## src/rtl/div_iter_unit_pkg.sv

```systemverilog
// ============================================================================
//  Module   : div_iter_unit_pkg
//  Brief    : Shared state encoding and sizing helper for the iterative divider.
//  Revision : 1.0
// ============================================================================
`default_nettype none

package div_iter_unit_pkg;

    typedef enum logic [1:0] {
        ST_IDLE  = 2'd0,
        ST_ITER  = 2'd1,
        ST_FIXUP = 2'd2,
        ST_DONE  = 2'd3
    } div_state_t;

    // Iteration counter must be able to hold WIDTH itself.
    function automatic int cnt_width(input int width);
        return $clog2(width) + 1;
    endfunction

endpackage

`default_nettype wire

```

## src/rtl/div_iter_unit_sub_stage.sv

```systemverilog
// ============================================================================
//  Module   : div_iter_unit_sub_stage
//  Brief    : N-bit subtractor a - b from chained 4-bit carry-lookahead slices.
//  Revision : 1.0
// ============================================================================
`default_nettype none

module div_iter_unit_sub_stage #(
    parameter int N = 33
) (
    input  logic [N-1:0] i_a,
    input  logic [N-1:0] i_b,
    output logic [N-1:0] o_diff,
    output logic         o_sign
);

    localparam int c_NSL  = (N + 3) / 4;
    localparam int c_LAST = N - 4 * (c_NSL - 1);

    for (genvar i = 0; i < c_NSL; i++) begin : g_slice
        localparam int c_LO = 4 * i;
        localparam int c_L  = ((N - c_LO) < 4) ? (N - c_LO) : 4;

        logic [c_L-1:0] w_g;
        logic [c_L-1:0] w_p;
        logic [c_L:0]   w_k;
        logic           w_ci;
        logic           v_carry;
        logic           v_pp;

        // Subtraction is a + ~b + 1: the +1 enters as carry-in of slice 0.
        if (i == 0) begin : g_first
            assign w_ci = 1'b1;
        end else begin : g_chain
            assign w_ci = g_slice[i-1].w_k[4];
        end

        assign w_g = i_a[c_LO +: c_L] & ~i_b[c_LO +: c_L];
        assign w_p = i_a[c_LO +: c_L] ^ ~i_b[c_LO +: c_L];

        always_comb begin
            w_k     = '0;
            v_carry = 1'b0;
            v_pp    = 1'b1;
            w_k[0]  = w_ci;
            for (int j = 0; j < c_L; j++) begin
                v_carry = 1'b0;
                v_pp    = 1'b1;
                for (int m = j; m >= 0; m--) begin
                    v_carry = v_carry | (w_g[m] & v_pp);
                    v_pp    = v_pp & w_p[m];
                end
                w_k[j+1] = v_carry | (v_pp & w_ci);
            end
        end

        assign o_diff[c_LO +: c_L] = w_p ^ w_k[c_L-1:0];
    end

    // No carry out of the top slice means a borrow, i.e. a < b unsigned.
    assign o_sign = ~g_slice[c_NSL-1].w_k[c_LAST];

endmodule

`default_nettype wire

```

## src/rtl/div_iter_unit.sv

```systemverilog
// ============================================================================
//  Module   : div_iter_unit
//  Brief    : Multi-cycle restoring divider (DIV/DIVU), one quotient bit/cycle.
//  Revision : 1.0
// ============================================================================
`default_nettype none

module div_iter_unit
    import div_iter_unit_pkg::*;
#(
    parameter int WIDTH = 32
) (
    input  logic             clk,
    input  logic             rst,
    input  logic             start,
    input  logic             signed_op,
    input  logic [WIDTH-1:0] dividend,
    input  logic [WIDTH-1:0] divisor,
    output logic             busy,
    output logic             done,
    output logic [WIDTH-1:0] quotient,
    output logic [WIDTH-1:0] remainder,
    output logic             div_by_zero
);

    localparam int                 c_CNT_W = cnt_width(WIDTH);
    localparam logic [c_CNT_W-1:0] c_LAST  = c_CNT_W'(WIDTH - 1);
    localparam logic [c_CNT_W-1:0] c_ONE   = c_CNT_W'(1);
    localparam logic [WIDTH-1:0]   c_ZERO  = '0;

    div_state_t         r_state;
    logic [c_CNT_W-1:0] r_cnt;
    logic [WIDTH-1:0]   r_rem;
    logic [WIDTH-1:0]   r_quo;
    logic [WIDTH-1:0]   r_dvs;
    logic [WIDTH-1:0]   r_dvd_raw;
    logic               r_neg_q;
    logic               r_neg_r;
    logic               r_dz;
    logic               r_busy;
    logic               r_done;
    logic [WIDTH-1:0]   r_quotient;
    logic [WIDTH-1:0]   r_remainder;
    logic               r_div_by_zero;

    logic [WIDTH-1:0]   w_dvd_neg;
    logic [WIDTH-1:0]   w_dvs_neg;
    logic               w_dvd_nz;
    logic               w_dvs_nz;
    logic               w_dvd_is_neg;
    logic               w_dvs_is_neg;
    logic [WIDTH-1:0]   w_dvd_mag;
    logic [WIDTH-1:0]   w_dvs_mag;
    logic [WIDTH:0]     w_rem_sh;
    logic [WIDTH:0]     w_trial;
    logic               w_trial_borrow;
    logic [WIDTH-1:0]   w_rem_next;
    logic [WIDTH-1:0]   w_quo_neg;
    logic [WIDTH-1:0]   w_rem_neg;
    logic               w_quo_nz;
    logic               w_rem_nz;
    logic [WIDTH-1:0]   w_q_final;
    logic [WIDTH-1:0]   w_r_final;

    // Operand magnitudes; 0 - x also reports x != 0 through its borrow.
    div_iter_unit_sub_stage #(.N(WIDTH)) u_neg_dvd (
        .i_a    (c_ZERO),
        .i_b    (dividend),
        .o_diff (w_dvd_neg),
        .o_sign (w_dvd_nz)
    );

    div_iter_unit_sub_stage #(.N(WIDTH)) u_neg_dvs (
        .i_a    (c_ZERO),
        .i_b    (divisor),
        .o_diff (w_dvs_neg),
        .o_sign (w_dvs_nz)
    );

    assign w_dvd_is_neg = signed_op & dividend[WIDTH-1] & w_dvd_nz;
    assign w_dvs_is_neg = signed_op & divisor[WIDTH-1];
    assign w_dvd_mag    = w_dvd_is_neg ? w_dvd_neg : dividend;
    assign w_dvs_mag    = w_dvs_is_neg ? w_dvs_neg : divisor;

    assign w_rem_sh = {r_rem, r_quo[WIDTH-1]};

    div_iter_unit_sub_stage #(.N(WIDTH + 1)) u_trial (
        .i_a    (w_rem_sh),
        .i_b    ({1'b0, r_dvs}),
        .o_diff (w_trial),
        .o_sign (w_trial_borrow)
    );

    // A borrow restores the shifted remainder, which is still below the divisor.
    assign w_rem_next = w_trial_borrow ? w_rem_sh[WIDTH-1:0] : w_trial[WIDTH-1:0];

    div_iter_unit_sub_stage #(.N(WIDTH)) u_neg_quo (
        .i_a    (c_ZERO),
        .i_b    (r_quo),
        .o_diff (w_quo_neg),
        .o_sign (w_quo_nz)
    );

    div_iter_unit_sub_stage #(.N(WIDTH)) u_neg_rem (
        .i_a    (c_ZERO),
        .i_b    (r_rem),
        .o_diff (w_rem_neg),
        .o_sign (w_rem_nz)
    );

    assign w_q_final = r_dz ? {WIDTH{1'b1}} : ((r_neg_q & w_quo_nz) ? w_quo_neg : r_quo);
    assign w_r_final = r_dz ? r_dvd_raw : ((r_neg_r & w_rem_nz) ? w_rem_neg : r_rem);

    always_ff @(posedge clk or posedge rst) begin
        if (rst) begin
            r_state       <= ST_IDLE;
            r_cnt         <= '0;
            r_rem         <= '0;
            r_quo         <= '0;
            r_dvs         <= '0;
            r_dvd_raw     <= '0;
            r_neg_q       <= 1'b0;
            r_neg_r       <= 1'b0;
            r_dz          <= 1'b0;
            r_busy        <= 1'b0;
            r_done        <= 1'b0;
            r_quotient    <= '0;
            r_remainder   <= '0;
            r_div_by_zero <= 1'b0;
        end else begin
            r_done <= 1'b0;
            case (r_state)
                ST_IDLE, ST_DONE: begin
                    if (start) begin
                        r_state   <= ST_ITER;
                        r_busy    <= 1'b1;
                        r_cnt     <= '0;
                        r_rem     <= '0;
                        r_quo     <= w_dvd_mag;
                        r_dvs     <= w_dvs_mag;
                        r_dvd_raw <= dividend;
                        r_neg_q   <= signed_op & (dividend[WIDTH-1] ^ divisor[WIDTH-1]);
                        r_neg_r   <= signed_op & dividend[WIDTH-1];
                        r_dz      <= ~w_dvs_nz;
                    end else begin
                        r_state <= ST_IDLE;
                    end
                end
                ST_ITER: begin
                    r_rem <= w_rem_next;
                    r_quo <= {r_quo[WIDTH-2:0], ~w_trial[WIDTH]};
                    r_cnt <= r_cnt + c_ONE;
                    if (r_cnt == c_LAST) begin
                        r_state <= ST_FIXUP;
                    end
                end
                ST_FIXUP: begin
                    r_state       <= ST_DONE;
                    r_busy        <= 1'b0;
                    r_done        <= 1'b1;
                    r_quotient    <= w_q_final;
                    r_remainder   <= w_r_final;
                    r_div_by_zero <= r_dz;
                end
                default: begin
                    r_state <= ST_IDLE;
                end
            endcase
        end
    end

    assign busy        = r_busy;
    assign done        = r_done;
    assign quotient    = r_quotient;
    assign remainder   = r_remainder;
    assign div_by_zero = r_div_by_zero;

endmodule

`default_nettype wire

```

## config.mk

```make
export PLATFORM = asap7
export DESIGN_NAME = div_iter_unit
export DESIGN_NICKNAME = d
export VERILOG_FILES = /design/src/rtl/div_iter_unit_pkg.sv /design/src/rtl/div_iter_unit_sub_stage.sv /design/src/rtl/div_iter_unit.sv
export SDC_FILE = /design/constraint.sdc
export NUM_CORES = 1
export LEC_CHECK = 0
export ABC_AREA = 1
export ABC_CLOCK_PERIOD_IN_PS = 2120
export BUFFER_PORTS_ARGS = -buffer_cell BUFx2_ASAP7_75t_R
export CORE_ASPECT_RATIO = 1.2
export CORE_MARGIN = 3
export CORE_UTILIZATION = 40
export CORNER = WC
export CTS_BUF_LIST = BUFx16f_ASAP7_75t_R
export DETAILED_ROUTE_END_ITERATION = 7
export PLACE_DENSITY_LB_ADDON = 0.3
export RECOVER_POWER = 100
export SLEW_MARGIN = 20
export SYNTH_ARGS = -nofsm -noshare
export SYNTH_HDL_FRONTEND = slang
export SYNTH_SLANG_ARGS = --single-unit
```

## constraint.sdc

```tcl
# times in ps, capacitances in fF
create_clock -name clk -period 2120 [get_ports clk]
set_input_delay 424 -clock clk [delete_from_list [all_inputs] [get_ports clk]]
set_output_delay 424 -clock clk [all_outputs]
set_load 3 [all_outputs]
```

==> impl_metrics.yaml, run 1 <==
floorplanning:
  initial_core_util_pct: 40.5
  die_area_sq_um: 883
  core_sq_um: 554
  rows: 95
  die_w_um: 27.6
  ios: 135
  dieHeight_um: 32.0
clocking:
  cts_hold_buf: 0
  root_buffer: "BUFx16f"
  cts_buffers: 15
  clock-sinks: 206
  clockBufferDepth: 3
  htree_levels: 1
  cts_resized: 0
  cts_tree: "built"
  path_clk_slew_ps: 20
  cts_setup_buffers: 0
  clkLatencyLatePin_ps: 97
critical_path:
  worstSetupPathType: "in2reg"
  setup.worst_path.start: "start"
  required_ps: 2167
  worst_r2r_startpoint: "r_rem[0]"
  rr_endpoint: "r_rem[4]"
  path_depth: 10
  crit_chain: "BUFx2, NAND2x1, NAND2x1, BUFx2, INVx1, BUFx2, AO21x1, INVx1, OAI21x1, OAI21x1"
  r2r_slack_ps: 1016
  crit_family: "buffers and inverters"
  r2r_cells: 15
  critPathArrivalTime_ps: 1183
  end_kind: "flop"
  cp-start-kind: "input port"
  cpPeakStageDelay_ps: 234
  crit_path_top_delay_cell: "BUFx2"
  crit_fanout: 56
  critPathMostFrequentCell: "BUFx2"
  crit_buf_inv: 5
pwr:
  ir_worst_vdd_mv: 1.09
  p_leak_nw: 2310
  powerDensity_nw_per_um2: 2840
grt:
  grt.overflow.total: 0
  grtUsageTotal_pct: 6.45
  grt_pass1_vias: 13500
  grt_pass1_wl_um: 7490
  grt_max_degree: 83
routing:
  drc_errors: 0
  drt-initial-drc-count: 275
  postRouteAntennaNets: 0
  viasPerCell: 6.87
  routedWlPerCell_um: 2.23
  drtPass1Iterations: 4
  drt-total-wl_um: 4820
  via_count: 14800
finish:
  num_antenna_cells: 0
  drive_gt1_share_pct: 21.4
  finalInstanceArea_sq_um: 246
  final_nets: 2054
  final_util_pct: 44.5
  final_cell_count_no_fill: 2161
  syn_to_final_growth_pct: 9.78
sta:
  rsz0062_at_grt: "no"
  max_freq_mhz: 880
  maxSlewHeadroom_pct: -116
  min_period_ps: 1136
  worst_slew_pin_slew_ps: 692
  fin_skew_ps: 8.76
  post-route-period-util_pct: 53.6
  slew_violations: 266
  setup_viol: 0
  finalHoldViolCount: 0
  finalSetupTns_ps: 0
synth:
  syn_inst: 1692
  ys_types: 39
  yosysSeqAreaShare_pct: 34.8
  syn_area_sq_um: 224
  ys_ff_latch: 206
  synth.avg_cell_area_sq_um: 0.133
  ys_warn_count: 1
outcome:
  status: "finished, violations left"
  violations: "max-slew violations"
min_path:
  hold_depth: 1
  min_from: "remainder[6]"
  min_to: "remainder[6]"
  min_path_type: "reg2reg"
run:
  max_cap_viol_count: 0
placed_design:
  io_buffers: 134
  gp_congestion: 0.552
  placed_cells: 2133
  hpwlAfterDp_um: 3760
  dpl_cell_area_sq_um: 242
## stage by stage
step,power [mW],setup WS [ps],hold slack [ps]
after global routing,0.734,957,86.4
after global placement,0.627,1108,82.9
after floorplan,0.591,700,79.0
after CTS,0.704,1194,84.1
after detailed placement,0.632,1101,84.1
final,0.701,984,84.1
## Yosys cell counts, drive strengths merged
cell type  number  area [sq um]
NAND3          32          6.84
AOI22           9          1.31
OA21           32          3.27
OAI22          50          7.29
MAJ            10          1.31
FA             20          4.08
AO22            6         0.787
AO32            8         0.933
OAI21         116          13.5
NOR3           16          3.35
XNOR2          19          3.05
INV           265          11.9
BUF           108          8.94
AND3           20          1.75
AOI21         116          13.5
OR3            22          1.94
TIEHI           1        0.0437
OA211           3         0.350
AND2           54          4.78
AND4            4         0.408
NAND2         103          9.13
XOR2           86          13.8
NOR2          190          17.0
OR2             7         0.612
DFFASRHQN     206          78.1
AO21          189          16.5
## cells by family after synthesis
group	synth area share [%]
xor gates and xnor gates	7.50
buffers and inverters	9.27
and+or+nand+nor	20.4
DFF	34.8
adders and majority gates	2.40
AOI/OAI and AO/OA	25.6
other	0.0195
## registers in the layout, summed over array words and instances (netlist names), 2 cells and up
signal and count:
r_quo 32, r_dvd_raw 32, r_dvs 32, remainder 32
r_rem 32, r_state 2, r_cnt 6, quotient 32
## how the worst max path moves through the flow
stage,end
4_1_cts,r_rem[9]
3_5_place_dp,r_quo[30]
3_3_place_gp,r_quo[30]
5_1_grt,r_rem[4]
2_1_floorplan,busy
6_report,r_quo[28]
## power by group
part           internal (mW)  switching [mW]
Combinational          0.205           0.218
Clock                 0.0388          0.0327
Sequential             0.150          0.0537
Total                  0.394           0.305
## layer usage
layer | routed length, um | GRT usage, % | vias to the layer above | part of all wire [%]
M4 | 450 | 2.12 | 101 | 9.3
M3 | 2240 | 12.3 | 648 | 46
M2 | 1890 | 15.0 | 8378 | 39
M6 | 0 | 0 | 0 | 0
M5 | 238 | 2.10 | 0 | 4.9
M1 | - | - | 5716 | -
M7 | 0 | 0 | - | 0
## placed cells by master (no fill, tap or decap), types with 5 or more instances in the layout
| master | count |
|---|---|
| NOR3x1 | 11 |
| DFFASRHQNx1 | 206 |
| XNOR2x2 | 19 |
| XOR2x2 | 86 |
| NAND3x2 | 8 |
| AO22x1 | 6 |
| AOI22x1 | 9 |
| AND2x2 | 54 |
| OAI22x1 | 50 |
| BUFx2 | 157 |
| OR2x2 | 7 |
| BUFx16f | 17 |
| TIEHIx1 | 206 |
| NAND3x1 | 24 |
| INVx1 | 254 |
| AND3x1 | 20 |
| AO21x1 | 189 |
| OAI21x1 | 116 |
| AO32x1 | 8 |
| NOR2x1 | 187 |
| NAND2x1 | 101 |
| OA21x2 | 32 |
| FAx1 | 20 |
| INVx2 | 13 |
| MAJx2 | 10 |
| NOR3x2 | 5 |
| OR3x1 | 22 |
| AOI21x1 | 116 |
## final cells by class
cell class / instances / area [sq um]
tie cells: 206 / 9.01
multi-input cells: 1112 / 125
flip-flops and latches: 206 / 78.1
inverters: 265 / 11.9
clock buffers: 15 / 4.81
repair buffers: 160 / 12.2
clock inverters: 7 / 0.394
fillers: 2808 / 308
well taps: 190 / 5.54
## worst register-to-register path, stage delays in order, from the launching register on
cell	delay (ps)
DFFASRHQNx1	145
INVx1	71
OA21x2	53
AND3x1	48
OAI21x1	23
AOI21x1	30
OAI21x1	26
AOI21x1	32
OAI21x1	27
AOI21x1	33
OAI21x1	27
NAND3x1	164
BUFx2	161
INVx1	170
NOR2x1	44
OAI22x1	24
Power figures use the tool's default switching activity.
==> run 2: changes to the inputs <==
Settings changed: ABC_CLOCK_PERIOD_IN_PS 2120 to 1040.
Clock period 2120 ps to 1040 ps, I/O delays scaled along.
==> run 2 against run 1 <==
Net effect: the run still ends with max-slew violations unresolved; critical path type is now reg2reg; clock skew up 1.3 ps; worst setup slack worse by 820 ps; hold slack worse by 0.18 ps; routed wire length up 1.0%.
==> impl_metrics.yaml, run 2 (synthesized netlist as in run 1, its figures left out) <==
outcome:
  status: "finished, violations left"
  violations: "max-slew violations"
grt:
  grt_pass1_vias: 13800
  grt_pass1_wl_um: 7610
  grtUsageTotal_pct: 6.55
  grt.overflow.total: 0
  grt_max_degree: 85
run:
  max_cap_viol_count: 0
finish:
  layout.area.seq_sq_um: 78.1
  final_cell_count_no_fill: 2167
  drive_gt1_share_pct: 21.5
  final_util_pct: 44.6
  final_common_cell: "INVx1"
  final_cell_mix: "INVx1 (252), DFFASRHQNx1 (206), TIEHIx1 (206)"
  multi_input_area_sq_um: 124
  nFillCells: 2840
  final_nets: 2058
  syn_to_final_growth_pct: 9.98
  num_antenna_cells: 0
pwr:
  powerDensity_nw_per_um2: 5820
  ir_worst_vdd_mv: 2.49
  p_leak_nw: 2320
routing:
  drtPass1Iterations: 5
  drc_errors: 0
  drt-total-wl_um: 4870
  m3WireLength_um: 2320
  wl_m2_um: 1860
  routedWlPerCell_um: 2.25
  m4_length_um: 472
  viasPerCell: 6.89
  postRouteAntennaNets: 0
  via_count: 14900
  drt-initial-drc-count: 271
sta:
  max_freq_mhz: 1150
  setup_viol: 0
  slew_violations: 287
  post-route-period-util_pct: 84.0
  min_period_ps: 873
  maxSlewHeadroom_pct: -83.0
  worst_slew_pin_slew_ps: 585
  fin_skew_ps: 10.0
  finalSetupTns_ps: 0
  finalHoldViolCount: 0
  rsz0062_at_grt: "no"
clocking:
  cts_resized: 0
  clockBufferDepth: 3
  clock-sinks: 206
  cts_buffers: 15
  cts_tree: "built"
  root_buffer: "BUFx16f"
  clkLatencyLatePin_ps: 98
  htree_levels: 1
  cts_setup_buffers: 0
  path_clk_slew_ps: 22
  cts_hold_buf: 0
placed_design:
  gp_congestion: 0.557
  placed_cells: 2137
  io_buffers: 134
  hpwlAfterDp_um: 3790
critical_path:
  rr_endpoint: "quotient[7]"
  end_kind: "flop"
  critPathArrivalTime_ps: 959
  crit_fanout: 13
  r2r_slack_ps: 167
  required_ps: 1125
  worst_r2r_startpoint: "r_quo[0]"
  r2r_cells: 16
  cp-start-kind: "flop"
  worstSetupPathType: "reg2reg"
floorplanning:
  ios: 135
  initial_core_util_pct: 40.5
  rows: 95
  core_sq_um: 554
  die_w_um: 27.6
  die_area_sq_um: 883
  dieHeight_um: 32.0
min_path:
  hold_depth: 1
  min_path_type: "reg2reg"
  min_to: "remainder[6]"
  min_from: "remainder[6]"
-- run 2: worst max-delay path by stage --
| stage | start | endpoint | slack, ps | cells after the start |
|---|---|---|---|---|
| finish | r_quo[0] | quotient[7] | 167 | 16 |
| global route | r_quo[0] | quotient[9] | 117 | 16 |
| CTS | r_rem[12] | r_rem[28] | 218 | 14 |
| detailed placement | r_rem[0] | r_rem[28] | 225 | 14 |
| global placement | r_rem[0] | r_rem[29] | 238 | 14 |
| floorplan | divisor[3] | r_dvs[30] | 320 | 14 |
-- run 2: worst max-delay path, cell delays in order, from the launching register on --
cell and delay, ps:
DFFASRHQNx1 133, NAND2x2 45, OR3x1 52, NOR2x1 59, NAND3x2 45, NOR3x2 31, NAND3x1 53, NOR3x2 38
NAND3x1 43, NOR3x1 58, NAND3x1 35, OAI21x1 31, BUFx2 53, BUFx2 68, BUFx10 61, NAND2x1 24
AOI21x1 18
-- run 2: final cells by class --
cell class / count / share of cell area (%)
clock buffers: 15 / 1.95
clock inverters: 9 / 0.301
inverters: 265 / 4.85
multi-input cells: 1112 / 50.3
flip-flops and latches: 206 / 31.6
well taps: 190 / 2.24
tie cells: 206 / 3.65
repair buffers: 164 / 5.13
-- run 2: power by group --
group          total (mW)  leakage [nW]  internal [mW]  switching [mW]
registers           0.413           457          0.306           0.107
logic               0.873          1750          0.417           0.454
clock network       0.152           118         0.0809          0.0706
-- run 2: metal layers --
metal / share of wire [%] / global-route usage, % / vias to the layer above
M2: 38 / 14.9 / 8448
M4: 9.7 / 2.11 / 98
M5: 4.4 / 1.90 / 4
M6: 0 / 0 / 0
M1: - / - / 5728
M3: 48 / 13.0 / 650
M7: 0 / 0 / -
-- run 2: metrics by stage --
stage | area (sq um) | hold slack (ps) | total power [mW] | worst slack [ps]
floorplan | 233 | 79.0 | 1.20 | 320
global placement | 242 | 83.2 | 1.28 | 238
detailed placement | 242 | 83.9 | 1.29 | 225
CTS | 248 | 83.6 | 1.45 | 218
global route | 247 | 86.1 | 1.50 | 117
finish | 247 | 83.9 | 1.44 | 167
==> run 3: changes to the inputs <==
Settings changed: ABC_CLOCK_PERIOD_IN_PS 1040 to 890.
Clock period 1040 ps to 890 ps, I/O delays scaled along.
==> run 3 against run 2 <==
Net effect: the flow still finishes with violations (max-slew violations); die area is the same; register-to-register slack lost 79 ps; core utilization grew 0.27 points; total power grew 16%; critical path type unchanged; largest cell class unchanged.
==> impl_metrics.yaml, run 3 (synthesized netlist as in run 1, its figures left out) <==
critical_path:
  crit_buf_inv: 5
  required_ps: 975
  crit_chain: "NOR2x1, BUFx2, INVx1, NAND2x1, NOR2x1, BUFx2, BUFx2, BUFx2, AO21x1, OAI21x1, NAND2x1"
  end_kind: "flop"
  critPathArrivalTime_ps: 887
  crit_path_top_delay_cell: "BUFx2"
  crit_family: "buffers and inverters"
  worstSetupPathType: "reg2reg"
  crit_fanout: 39
  critPathMostFrequentCell: "BUFx2"
  r2r_slack_ps: 88
  cp-start-kind: "flop"
  cpPeakStageDelay_ps: 143
clocking:
  cts_resized: 0
  root_buffer: "BUFx16f"
  clock-sinks: 206
  htree_levels: 1
  cts_tree: "built"
  cts_hold_buf: 0
  path_clk_slew_ps: 22
  clkLatencyLatePin_ps: 96
  cts_buffers: 15
  clockBufferDepth: 3
  cts_setup_buffers: 0
finish:
  finalInstanceArea_sq_um: 248
  nFillCells: 2855
  final_nets: 2068
  num_antenna_cells: 0
  final_common_cell: "INVx1"
  final_util_pct: 44.8
  final_cell_count_no_fill: 2178
  final_cell_mix: "INVx1 (254), DFFASRHQNx1 (206), TIEHIx1 (206)"
  syn_to_final_growth_pct: 10.6
  drive_gt1_share_pct: 22.3
outcome:
  status: "finished, violations left"
  violations: "max-slew violations"
grt:
  grtUsageTotal_pct: 6.52
  grt_pass1_wl_um: 7550
  grt_max_degree: 78
  grt_pass1_vias: 13600
  grt.overflow.total: 0
floorplanning:
  ios: 135
  rows: 95
  die_w_um: 27.6
  core_sq_um: 554
  die_area_sq_um: 883
  dieHeight_um: 32.0
  initial_core_util_pct: 40.5
sta:
  post-route-period-util_pct: 90.1
  max_freq_mhz: 1250
  slew_violations: 213
  worst_slew_pin_slew_ps: 473
  maxSlewHeadroom_pct: -47.8
  min_period_ps: 802
  hold_slack_ps: 83.7
  fin_skew_ps: 9.01
  setup_viol: 0
  finalSetupTns_ps: 0
  rsz0062_at_grt: "no"
  finalHoldViolCount: 0
run:
  max_cap_viol_count: 0
placed_design:
  gp_congestion: 0.555
  io_buffers: 134
  dpl_cell_area_sq_um: 243
  hpwlAfterDp_um: 3790
  placed_cells: 2145
routing:
  drt-total-wl_um: 4850
  drtPass1Iterations: 3
  routedWlPerCell_um: 2.22
  via_count: 14900
  drc_errors: 0
  viasPerCell: 6.82
  drt-initial-drc-count: 289
  postRouteAntennaNets: 0
pwr:
  p_leak_nw: 2350
  ir_worst_vdd_mv: 2.17
  powerDensity_nw_per_um2: 6730
min_path:
  min_path_type: "reg2reg"
## run 3: cell count changes in the layout (fill, tap and decap cells not counted), sizes merged
cell     delta
BUF        +10
CKINVDC     +1
## run 3: routing by layer
layer	global-route usage (%)	vias to the layer above	share of wire, %	routed length [um]
M5	2.01	4	4.7	227
M7	0	-	0	0
M2	15.2	8374	39	1870
M4	2.05	95	9.9	481
M3	12.6	632	47	2270
M1	-	5746	-	-
M6	0	0	0	0
## run 3: final cells by class
class	instances	area (sq um)	area share, %
Clock buffer	15	4.81	1.94
Clock inverter	10	0.846	0.340
Inverter	265	11.9	4.78
Multi-Input combinational cell	1112	125	50.3
Sequential cell	206	78.1	31.4
Tap cell	190	5.54	2.23
Tie cell	206	9.01	3.63
Timing Repair Buffer	174	13.3	5.36
## run 3: worst register-to-register path, stage delays in order (launching register included)
cell and delay [ps]:
DFFASRHQNx1 109, NOR2x1 32, BUFx2 144, INVx1 69, NAND2x1 83, NOR2x1 55, BUFx2 58, BUFx2 67
BUFx2 89, AO21x1 56, OAI21x1 15, NAND2x1 15
## run 3: path summary, 6_finish.rpt
path	startpoint	cells after the start	endpoint
min in group asynchronous	rst	2	quotient[4]
min	remainder[26]	1	remainder[26]
min reg2reg	remainder[26]	1	remainder[26]
max	r_state[1]	11	r_quo[30]
max in group asynchronous	rst	5	r_dvs[31]
max reg2reg	r_state[1]	11	r_quo[30]
## run 3: through the flow
stage	worst slack, ps	power, mW
2_1_floorplan	200	1.40
5_1_grt	46.7	1.75
4_1_cts	128	1.68
6_report	88.4	1.67
3_3_place_gp	127	1.50
3_5_place_dp	115	1.51
## run 3: report_power, final
part	leakage, nW	internal, mW	switching, mW
registers	457	0.357	0.121
logic	1780	0.487	0.530
clock network	114	0.0936	0.0804
